$ cat config.mk
export PLATFORM = ihp-sg13g2
export DESIGN_NAME = ff_byte_packer
export DESIGN_NICKNAME = d
export VERILOG_FILES = /design/src/rtl/ff_byte_packer_pkg.sv /design/src/rtl/ff_byte_packer_shift.sv /design/src/rtl/ff_byte_packer.sv
export SDC_FILE = /design/constraint.sdc
export NUM_CORES = 1
export LEC_CHECK = 0
export BUFFER_PORTS_ARGS = -buffer_cell sg13g2_buf_2
export CELL_PAD_IN_SITES_DETAIL_PLACEMENT = 1
export CELL_PAD_IN_SITES_GLOBAL_PLACEMENT = 1
export CORE_MARGIN = 17
export CORE_UTILIZATION = 49
export CTS_CLUSTER_DIAMETER = 80
export DETAILED_ROUTE_END_ITERATION = 8
export PLACE_DENSITY_LB_ADDON = 0.3
export RECOVER_POWER = 50
export SLEW_MARGIN = 15
export SYNTH_ARGS = -nofsm -noshare
export SYNTH_HDL_FRONTEND = slang
export SYNTH_SLANG_ARGS = --single-unit
$ cat constraint.sdc
create_clock -name clk -period 1.9 [get_ports clk]
set_input_delay 0.095 -clock clk [delete_from_list [all_inputs] [get_ports clk]]
set_output_delay 0.095 -clock clk [all_outputs]
set_load 0.02 [all_outputs]
$ cat src/rtl/ff_byte_packer_pkg.sv
// Shared definitions for the byte packer: default frame word widths, FSM
// state encoding and the byte-index width helper.
package ff_byte_packer_pkg;

    localparam int W1_DEF = 64;
    localparam int W2_DEF = 32;
    localparam int W3_DEF = 8;
    localparam int W4_DEF = 80;

    typedef enum logic {
        FILL = 1'b0,
        HOLD = 1'b1
    } state_t;

    // Index width for a frame of tb bytes; never narrower than one bit.
    function automatic int idx_width(input int tb);
        return (tb > 1) ? $clog2(tb) : 1;
    endfunction

endpackage

$ cat src/rtl/ff_byte_packer_shift.sv
// Frame assembly shift register: each accepted byte enters at the MSB end
// and the contents move right by one byte, so byte 0 lands in bits [7:0].
module ff_byte_packer_shift #(
    parameter int TB = 23
) (
    input  logic            clk,
    input  logic            rst,
    input  logic            clr,
    input  logic            shift_en,
    input  logic [7:0]      din,
    output logic [TB*8-1:0] shifted
);

    logic [TB*8-1:0] q;

    generate
        if (TB > 1) begin : g_wide
            assign shifted = {din, q[TB*8-1:8]};
        end else begin : g_single
            assign shifted = din;
        end
    endgenerate

    always_ff @(posedge clk) begin
        if (rst || clr)
            q <= '0;
        else if (shift_en)
            q <= shifted;
    end

endmodule

$ cat src/rtl/ff_byte_packer.sv
// Packs a valid/ready byte stream into one frame of four wide words and
// presents it on a valid/ready output for the wide-register ff stage.
//
// state | meaning
// FILL  | collecting frame bytes, idx = next byte position
// HOLD  | frame presented on d1..d4, waiting for out_ready
module ff_byte_packer
    import ff_byte_packer_pkg::*;
#(
    parameter int W1          = W1_DEF,
    parameter int W2          = W2_DEF,
    parameter int W3          = W3_DEF,
    parameter int W4          = W4_DEF,
    parameter bit STRICT_LAST = 1'b1
) (
    input  logic          clk,
    input  logic          rst,
    input  logic          in_valid,
    output logic          in_ready,
    input  logic [7:0]    in_data,
    input  logic          in_last,
    output logic          out_valid,
    input  logic          out_ready,
    output logic [W1-1:0] d1,
    output logic [W2-1:0] d2,
    output logic [W3-1:0] d3,
    output logic [W4-1:0] d4,
    output logic [15:0]   frame_cnt,
    output logic          err_pulse
);

    localparam int TB = (W1 + W2 + W3 + W4) / 8;
    localparam int FW = TB * 8;
    localparam int IW = idx_width(TB);

    state_t          state_q, state_d;
    logic [IW-1:0]   idx_q, idx_d;
    logic            accept, load, discard, cnt_inc;
    logic [FW-1:0]   shifted, frame_q;
    logic [15:0]     frame_cnt_q;
    logic            err_q;

    // Handshake flags are forced low while reset is being applied.
    assign in_ready  = (state_q == FILL) && !rst;
    assign out_valid = (state_q == HOLD) && !rst;
    assign accept    = in_valid && in_ready;

    always_ff @(posedge clk) begin
        if (rst) begin
            state_q <= FILL;
            idx_q   <= '0;
        end else begin
            state_q <= state_d;
            idx_q   <= idx_d;
        end
    end

    always_comb begin
        state_d = state_q;
        idx_d   = idx_q;
        load    = 1'b0;
        discard = 1'b0;
        cnt_inc = 1'b0;
        case (state_q)
            FILL: begin
                if (accept) begin
                    if (idx_q == IW'(TB - 1)) begin
                        idx_d = '0;
                        if (in_last || !STRICT_LAST) begin
                            load    = 1'b1;
                            state_d = HOLD;
                        end else begin
                            discard = 1'b1;
                        end
                    end else if (in_last) begin
                        idx_d   = '0;
                        discard = 1'b1;
                    end else begin
                        idx_d = idx_q + IW'(1);
                    end
                end
            end
            HOLD: begin
                if (out_ready) begin
                    cnt_inc = 1'b1;
                    state_d = FILL;
                end
            end
            default: state_d = FILL;
        endcase
    end

    ff_byte_packer_shift #(.TB(TB)) u_shift (
        .clk      (clk),
        .rst      (rst),
        .clr      (discard),
        .shift_en (accept),
        .din      (in_data),
        .shifted  (shifted)
    );

    // The output frame is captured only on completion, so partial bytes stay hidden.
    always_ff @(posedge clk) begin
        if (rst) begin
            frame_q     <= '0;
            frame_cnt_q <= '0;
            err_q       <= 1'b0;
        end else begin
            if (load)
                frame_q <= shifted;
            frame_cnt_q <= frame_cnt_q + 16'(cnt_inc);
            err_q       <= discard;
        end
    end

    assign d1        = frame_q[W1-1:0];
    assign d2        = frame_q[W1+W2-1:W1];
    assign d3        = frame_q[W1+W2+W3-1:W1+W2];
    assign d4        = frame_q[FW-1:W1+W2+W3];
    assign frame_cnt = frame_cnt_q;
    assign err_pulse = err_q;

endmodule
==> flow_summary.toml, run 1 <==
[outcome]
status = "finished, final reports clean"

[clocking]
cts_setup_buffers = 0
path_clk_slew_ns = 0.03
cts_tree = "done"
root_buffer = "buf_8"
htree_levels = 3
cts_hold_buf = 10
cts_resized = 0
insertion_delay_ns = 0.33
numCtsBuffers = 57
clkSinkCount = 383
clockBufferDepth = 3

[synth]
synthesis.instances = 1755
syn-cell-area_mm2 = 0.0325
synthTopCellsByArea = "dfrbpq_1, a21oi_1, and3_1"
synth_most_common_cell = "dfrbpq_1"
ys.warnings.count = 1
synth_top_cell_area_share_pct = 57.8
syn_area_per_cell_um2 = 18.5
ys_top_cells_by_count = "dfrbpq_1, a21oi_1, and3_1"
synthMuxAreaShare_pct = 1.06
synth_compound_gate_area_share_pct = 14.8
ys_seq_elements = 383
synth_simple_gate_area_share_pct = 18.8
ys_types = 29
synth_comb_area_leader = "simple AND/OR/NAND/NOR gates"
synth_xor_area_share_pct = 0.536
synth_top_area_cell = "dfrbpq_1"
seq_area_frac_synth_pct = 57.8
synth-main-ff-cell = "dfrbpq_1"

[route]
drt-pass1-iter-count = 5
drc = 0
postRouteAntennaNets = 0
wl_per_cell_um = 28.9
dr_total_vias = 15200
post_drt_via_cell_ratio = 5.99
metal3WireLength_um = 30600
finalWirelength_um = 73200
dr_wl_metal4_um = 1480
drt_iter0_markers = 858
metal2Wirelength_um = 41100

[floorplan]
dieArea_mm2 = 0.0850
start_util_pct = 50.0
ios = 216
nWellTaps = 0
die_x_um = 291
core_area_mm2 = 0.0650
dieHeight_um = 291
row_count = 67

[cells_and_area]
syn2layout_area_growth_pct = 21.6
final_area_mm2 = 0.0395
nFillCells = 4300
ff_latch_area_mm2 = 0.0188
final_nets = 2545
drive_gt1_share_pct = 3.48
multi_input_area_mm2 = 0.0114
num_antenna_cells = 0

[global_routing]
grt_pass1_vias = 16100
track_usage_pct = 11.2
grt_max_degree = 9
overflow = 0
grt_pass1_wl_um = 115000
antenna_found_initial = 0

[sta]
finalSetupViolCount = 0
slew_viol_final = 0
finClkSkew_ns = 0.00708
hold_viol_final = 0
max_freq_ghz = 0.594
rsz0062_at_grt = "no"
relSlewSlack_pct = 85.3
worst_slew_pin_slew_ns = 0.370
setup_tns_ns = 0
drv_fanout = 0
period_share_pct = 88.6
fin_crit_ns = 1.68

[setup_path]
worst_path_max_delay_cell = "dlygate4sd3_1"
worstSetupEndpointType = "register"
path_max_fanout = 8
required_ns = 2.11
start_kind = "input port"
crit_chain = "dlygate4sd3_1 -> buf_1 -> buf_1 -> buf_1 -> buf_1 -> buf_1 -> buf_1 -> buf_1 -> nor3_1"
critical_path_arrival_ns = 1.89
max_stage_delay_ns = 0.36
crit_type = "input port to register"
crit_path_frequent_cell = "buf_1"

[power]
irDropWorstVdd_mv = 5.94
power_density_mw_per_mm2 = 449
leakage_nw = 1520

[placed_design]
place.gp.congestion = 0.521
dpl-instance-area_mm2 = 0.0373
place_hpwl_um = 57100
io_buffers = 215

[min_path]
min_path_type = "input port to register"

[run]
cap_violations = 0
[cell families (layout without fill, tap and decap cells)]
kind of cell	count (synthesis)	count (layout)
simple gates	600	600
mux	19	19
compound gates	528	528
other cells	1	383
flops	383	383
xor+xnor	12	12
buf+inv	212	606
[power by group]
part	internal, mW	switching, mW
Clock	4.00	2.29
Combinational	0.104	0.389
Sequential	10.9	0.00764
[critical path, delay by kind of cell]
kind | cells | cell delay (ns)
AND/OR/NAND/NOR | 1 | 0.09
buffers and inverters | 8 | 1.71
[layout by cell type, fill, tap and decap left out]
master / count
nor2_1: 14
dfrbpq_1: 383
buf_2: 26
nor2b_1: 20
nand4_1: 8
nor2_2: 1
and2_1: 5
mux2_1: 19
and3_1: 177
buf_8: 11
inv_1: 4
and4_1: 3
a21o_1: 1
buf_4: 2
a21oi_1: 351
or3_1: 6
nor3_1: 176
nor4_1: 1
xor2_1: 7
nand3b_1: 3
or2_1: 2
nand2b_1: 2
buf_1: 505
o21ai_1: 176
buf_16: 48
xnor2_1: 5
dlygate4sd3_1: 10
nand3_1: 175
tiehi: 383
nand2_1: 7
[layer usage]
metal   track usage, %  vias to the layer above  share of wire, %
Metal5               0                        -                 0
Metal1               -                     7815                 -
Metal3            16.5                      229                42
Metal2            29.4                     7106                56
Metal4           0.196                        0               2.0
[cell type report]
| type | count | share of cell area (%) |
|---|---|---|
| Sequential cell | 383 | 47.5 |
| Multi-Input combinational cell | 1159 | 28.9 |
| Clock buffer | 57 | 6.05 |
| Clock inverter | 1 | 0.0138 |
| Tie cell | 383 | 7.03 |
| Timing Repair Buffer | 545 | 10.5 |
| Inverter | 3 | 0.0413 |
[flip-flops by register name, summed over array words and instances (netlist names)]
| signal | count |
|---|---|
| err_pulse | 1 |
| frame_cnt | 16 |
| frame_q | 184 |
| idx_q | 5 |
| state_q | 1 |
| u_shift.q | 176 |
[worst paths after layout]
| path | slack [ns] | cells past startpoint | endpoint | start |
|---|---|---|---|---|
| min | 0.04 | 3 | idx_q[3] | in_last |
| max reg2reg | 0.24 | 7 | frame_q[109] | idx_q[1] |
| min reg2reg | 0.31 | 2 | frame_q[7] | frame_q[7] |
| max | 0.22 | 9 | u_shift.q[118] | rst |
[through the flow]
stage                     cells  utilization [%]  setup WS, ns  total power, mW  hold WS, ns
final                      2531             60.8         0.216             17.7       0.0371
after global routing       2531             60.8        0.0320             18.1      0.00470
after CTS                  2531             61.3         0.248             17.7       0.0112
after detailed placement   2463             57.4         0.280             11.5        0.288
after global placement     2463             57.4         0.327             11.5        0.255
after floorplan            2137                -         0.811             11.4        0.204
Note: power is estimated with default switching activity, not from simulation.
==> inputs of run 2 (changes only) <==
--- a/config.mk
+++ b/config.mk
@@ -12,9 +12,11 @@
 export CORE_UTILIZATION = 49
 export CTS_CLUSTER_DIAMETER = 80
 export DETAILED_ROUTE_END_ITERATION = 8
-export PLACE_DENSITY_LB_ADDON = 0.3
+export HOLD_SLACK_MARGIN = 0.02
+export PLACE_DENSITY = 0.94
 export RECOVER_POWER = 50
 export SLEW_MARGIN = 15
 export SYNTH_ARGS = -nofsm -noshare
 export SYNTH_HDL_FRONTEND = slang
+export SYNTH_HIERARCHICAL = 1
 export SYNTH_SLANG_ARGS = --single-unit
==> run 2 against run 1 <==
Sequential share of layout area increased by 0.45 points. Area after synthesis rose by 3.0%. Fmax down 4.5%. Critical endpoint is now u_shift/q[18]. Largest cell class unchanged. Highest routed layer unchanged.
==> flow_summary.toml, run 2 <==
[clocking]
clockBufferDepth = 3
insertion_delay_ns = 0.34
cts_tree = "done"
cts_setup_buffers = 0
root_buffer = "buf_8"
path_clk_slew_ns = 0.03
htree_levels = 3
numCtsBuffers = 57
clkSinkCount = 383

[sta]
max_freq_ghz = 0.567
relSlewSlack_pct = 85.5
rsz0062_at_grt = "no"
finClkSkew_ns = 0.0121
worst_slew_pin_slew_ns = 0.363
period_share_pct = 92.8
slew_viol_final = 0
drv_fanout = 0
finalSetupViolCount = 0
fin_crit_ns = 1.76
whs_ns = 0.212
hold_viol_final = 0
setup_tns_ns = 0

[floorplan]
die_x_um = 295
dieHeight_um = 295
nWellTaps = 0
core_area_mm2 = 0.0670
row_count = 68
dieArea_mm2 = 0.0872
ios = 216
start_util_pct = 50.0

[setup_path]
critical_path_arrival_ns = 1.95
path_max_fanout = 8
crit_type = "input port to register"
worstSetupEndpointType = "register"
worst_path_max_delay_cell = "dlygate4sd3_1"
cp_top_family = "buffers and inverters"
start_kind = "input port"
crit_path_frequent_cell = "buf_1"
max_stage_delay_ns = 0.35
crit_chain = "dlygate4sd3_1 -> buf_1 -> nor2_2 -> nand2_1 -> inv_1 -> buf_1 -> buf_1 -> buf_1 -> nand2_1 -> a21oi_1"
path_buf_inv = 6
required_ns = 2.08
r2r_slack_ns = 0.16

[route]
dr_total_vias = 15200
drt-pass1-iter-count = 5
finalWirelength_um = 77600
drc = 0
dr_wl_metal4_um = 2770
wl_per_cell_um = 30.8
post_drt_via_cell_ratio = 6.02
postRouteAntennaNets = 0
metal2Wirelength_um = 46200
drt_iter0_markers = 967
metal3WireLength_um = 28700

[synth]
synth_most_common_cell = "dfrbpq_1"
syn_area_per_cell_um2 = 19.2
synthTopCellsByArea = "dfrbpq_1, a21oi_1, a21oi_2"
synth-main-ff-cell = "dfrbpq_1"
ys_top_cells_by_count = "dfrbpq_1, a21oi_1, o21ai_1"
synth_top_cell_area_share_pct = 56.1
seq_area_frac_synth_pct = 56.1
syn-cell-area_mm2 = 0.0335
ys_seq_elements = 383
synth_top_area_cell = "dfrbpq_1"
ys_types = 29
synthesis.instances = 1746
ys.warnings.count = 4

[placed_design]
io_buffers = 215
place_inst = 2452
place_hpwl_um = 57200
place.gp.congestion = 0.509

[global_routing]
overflow = 0
antenna_found_initial = 0
grt_pass1_wl_um = 119000
track_usage_pct = 11.5
grt_pass1_vias = 15800
grt_max_degree = 9

[outcome]
status = "finished, final reports clean"

[cells_and_area]
final_common_cell = "buf_1"
syn2layout_area_growth_pct = 17.0
ff_latch_area_mm2 = 0.0188
postLayoutCoreUtil_pct = 58.4
final_nets = 2537
multi_input_area_mm2 = 0.0112
drive_gt1_share_pct = 9.20
final_cell_mix = "buf_1, dfrbpq_1, tiehi"
regMostFlops = "frame_q"
fin_cells = 2523
num_antenna_cells = 0
nFillCells = 4448
largest_register_ffs = 184

[min_path]
min_path_type = "input port to register"

[power]
power_density_mw_per_mm2 = 456
irDropWorstVdd_mv = 7.96
leakage_nw = 1660
finalPower_mw = 17.8

[run]
cap_violations = 0
run 2: kinds of logic after synthesis:
family          Yosys count  synth area share, %
other cells               2               0.0434
simple gates            599                 15.4
flops                   383                 56.1
mux                       1               0.0542
xor+xnor                 13                0.564
buf+inv                 185                 10.4
compound gates          563                 17.5
run 2: final timing paths:
| path | depth (start not counted) | from | endpoint |
|---|---|---|---|
| min reg2reg | 2 | u_shift/q[13] | frame_q[5] |
| min | 5 | in_last | idx_q[4] |
| max reg2reg | 8 | idx_q[1] | frame_q[65] |
| max | 10 | rst | u_shift/q[18] |
run 2: routing by layer:
metal   global-route usage, %  share of wire, %
Metal5                      0                 0
Metal2                   32.5                59
Metal4                  0.544               3.6
Metal3                   14.9                37
run 2: through the flow:
step | area, um2 | setup slack, ns
global route | 39100 | 0.00352
finish | 39100 | 0.137
detailed placement | 37000 | 0.118
CTS | 39600 | 0.0456
floorplan | 36200 | 0.585
global placement | 37000 | 0.279
run 2: area by class of cell:
type                       instances  share of cell area, %
clock buffer                      57                   6.10
clock inverter                     1                 0.0139
inverter                           4                 0.0556
multi-input combinational       1176                   28.6
sequential                       383                   47.9
tie                              383                   7.10
timing repair buffer             519                   10.2
run 2: worst min-delay path: stages:
cell,delay (ns)
buf_2,0.09
inv_1,0.06
o21ai_1,0.05
a21o_1,0.16
a21oi_1,0.05
run 2: power by group:
group	total [mW]	switching, mW	internal (mW)
clock network	6.36	2.36	4.00
registers	10.9	0.00835	10.9
logic	0.542	0.383	0.159
run 2: timing repair:
item / 4_1_cts / 5_1_grt
endpoints found under the hold margin: 21 / 0
hold buffers: 13 / 0
setup endpoints to repair: 0 / 32
gates resized for setup: 0 / 3
==> inputs of run 3 (changes only) <==
==> constraint.sdc (replaced) <==
create_clock -name clk -period 1.9 [get_ports clk]
set_input_delay 0.095 -clock clk [delete_from_list [all_inputs] [get_ports clk]]
set_output_delay 0.095 -clock clk [all_outputs]
set_load 0.1 [all_outputs]
==> run 3 against run 2 <==
Global-route usage rose by 0.20 points. Fmax grew 1.6%. Flip-flop and latch count unchanged. Clock power grew 12%. Sequential power barely moved. Critical endpoint is now frame_q[167]. Combinational power up 2%. Non-clock buffer count rose by 1. First-iteration DRC count fell by 4.7%. Die area did not move.
==> flow_summary.toml, run 3 (synthesis gave the netlist of run 2 again) <==
[outcome]
status = "finished, final reports clean"

[sta]
setup_tns_ns = 0
fin_crit_ns = 1.73
whs_ns = 0.307
rsz0062_at_grt = "no"
drv_fanout = 0
finClkSkew_ns = 0.0102
worst_slew_pin_slew_ns = 0.511
hold_viol_final = 0
slew_viol_final = 0
max_freq_ghz = 0.576
relSlewSlack_pct = 79.6
finalSetupViolCount = 0
period_share_pct = 91.3

[clocking]
clkSinkCount = 383
path_clk_slew_ns = 0.03
clockBufferDepth = 3
cts_tree = "done"
root_buffer = "buf_8"
htree_levels = 3
insertion_delay_ns = 0.35
numCtsBuffers = 58

[route]
post_drt_via_cell_ratio = 6.07
metal3WireLength_um = 28900
finalWirelength_um = 79100
metal2Wirelength_um = 47200
wl_per_cell_um = 31.2
drt-pass1-iter-count = 5
drc = 0
postRouteAntennaNets = 0
dr_wl_metal4_um = 3080
dr_total_vias = 15400
drt_iter0_markers = 922

[setup_path]
required_ns = 2.13
rr_worst_depth = 8
crit_chain = "nor2_2 -> nand3_1 -> buf_1 -> buf_1 -> buf_1 -> buf_1 -> o21ai_1 -> a21oi_1"
start_kind = "register"
crit_type = "register to register"
path_max_fanout = 8
worst_path_max_delay_cell = "buf_1"
crit_path_frequent_cell = "buf_1"
path_buf_inv = 4
worstSetupEndpointType = "register"
cp_top_family = "buffers and inverters"
critical_path_arrival_ns = 1.96
max_stage_delay_ns = 0.24
cp.depth = 8

[global_routing]
antenna_found_initial = 0
grtUsagemetal3_pct = 14.9
grt_pass1_wl_um = 121000
overflow = 0
grt_util_metal2_pct = 33.3
track_usage_pct = 11.7
grt_pass1_vias = 15700
grt_max_degree = 9
use_metal4_pct = 0.525
grt.busiest_layer = "Metal2"

[cells_and_area]
final_cell_mix = "buf_1, dfrbpq_1, tiehi"
postLayoutCoreUtil_pct = 59.0
drive_gt1_share_pct = 9.43
num_antenna_cells = 0
final_common_cell = "buf_1"
final_area_mm2 = 0.0395
final_nets = 2539
nFillCells = 4496
ff_latch_area_mm2 = 0.0188
regMostFlops = "frame_q"
multi_input_area_mm2 = 0.0112
largest_register_ffs = 184
syn2layout_area_growth_pct = 18.1
fin_cells = 2534

[placed_design]
place_hpwl_um = 56200
dpl-instance-area_mm2 = 0.0370
io_buffers = 215
place_inst = 2453
place.gp.congestion = 0.510

[floorplan]
start_util_pct = 50.0
nWellTaps = 0
dieHeight_um = 295
dieArea_mm2 = 0.0872
row_count = 68
die_x_um = 295
ios = 216
core_area_mm2 = 0.0670

[min_path]
hold_depth = 2
min_path_type = "register to register"

[power]
power_density_mw_per_mm2 = 470
irDropWorstVdd_mv = 8.69
leakage_nw = 1630

[run]
cap_violations = 0
[run 3: changes by cell type in the layout (fill, tap and decap cells not counted), sizes merged]
cell | before | now
buf | 563 | 572
inv | 5 | 7
[run 3: power by group]
part | internal [mW] | total, mW | switching [mW]
sequential | 10.9 | 10.9 | 0.00860
clock | 4.61 | 7.10 | 2.49
combinational | 0.162 | 0.554 | 0.392
total | 15.7 | 18.6 | 2.89
[run 3: area by class of cell]
cell class | count | share of cell area (%)
clock buffer | 65 | 6.96
inverter | 4 | 0.0551
tie | 383 | 7.03
sequential | 383 | 47.4
clock inverter | 3 | 0.0688
timing repair buffer | 520 | 10.2
multi-input combinational | 1176 | 28.2
[run 3: path summary, 6_finish.rpt]
check               from      endpoint  slack, ns
max              state_q  frame_q[167]       0.17
min          frame_q[11]   frame_q[11]       0.31
max reg2reg      state_q  frame_q[167]       0.17
min reg2reg  frame_q[11]   frame_q[11]       0.31
[run 3: layer usage]
layer   part of all wire (%)  vias to the layer above
Metal4                   3.9                        0
Metal3                    37                      418
Metal2                    60                     7473
Metal5                     0                        -
Metal1                     -                     7499
[run 3: metrics by stage]
stage | power (mW) | setup WS (ns)
global placement | 11.5 | 0.258
floorplan | 11.6 | 0.446
detailed placement | 11.5 | 0.116
finish | 18.6 | 0.165
global route | 19.0 | 0.00631
CTS | 18.6 | 0.0708
[run 3: worst min-delay path: cells and delay by family (launching register included)]
family	cells	cell delay, ns
DFF	1	0.17
AOI/OAI and AO/OA	2	0.09
[run 3: timing repair]
action                                  CTS  global route
endpoints found under the setup margin    0            31
setup buffers                             0             0
hold endpoints to repair                 21             0
gates resized for setup                   0             3
hold buffers                             13             0
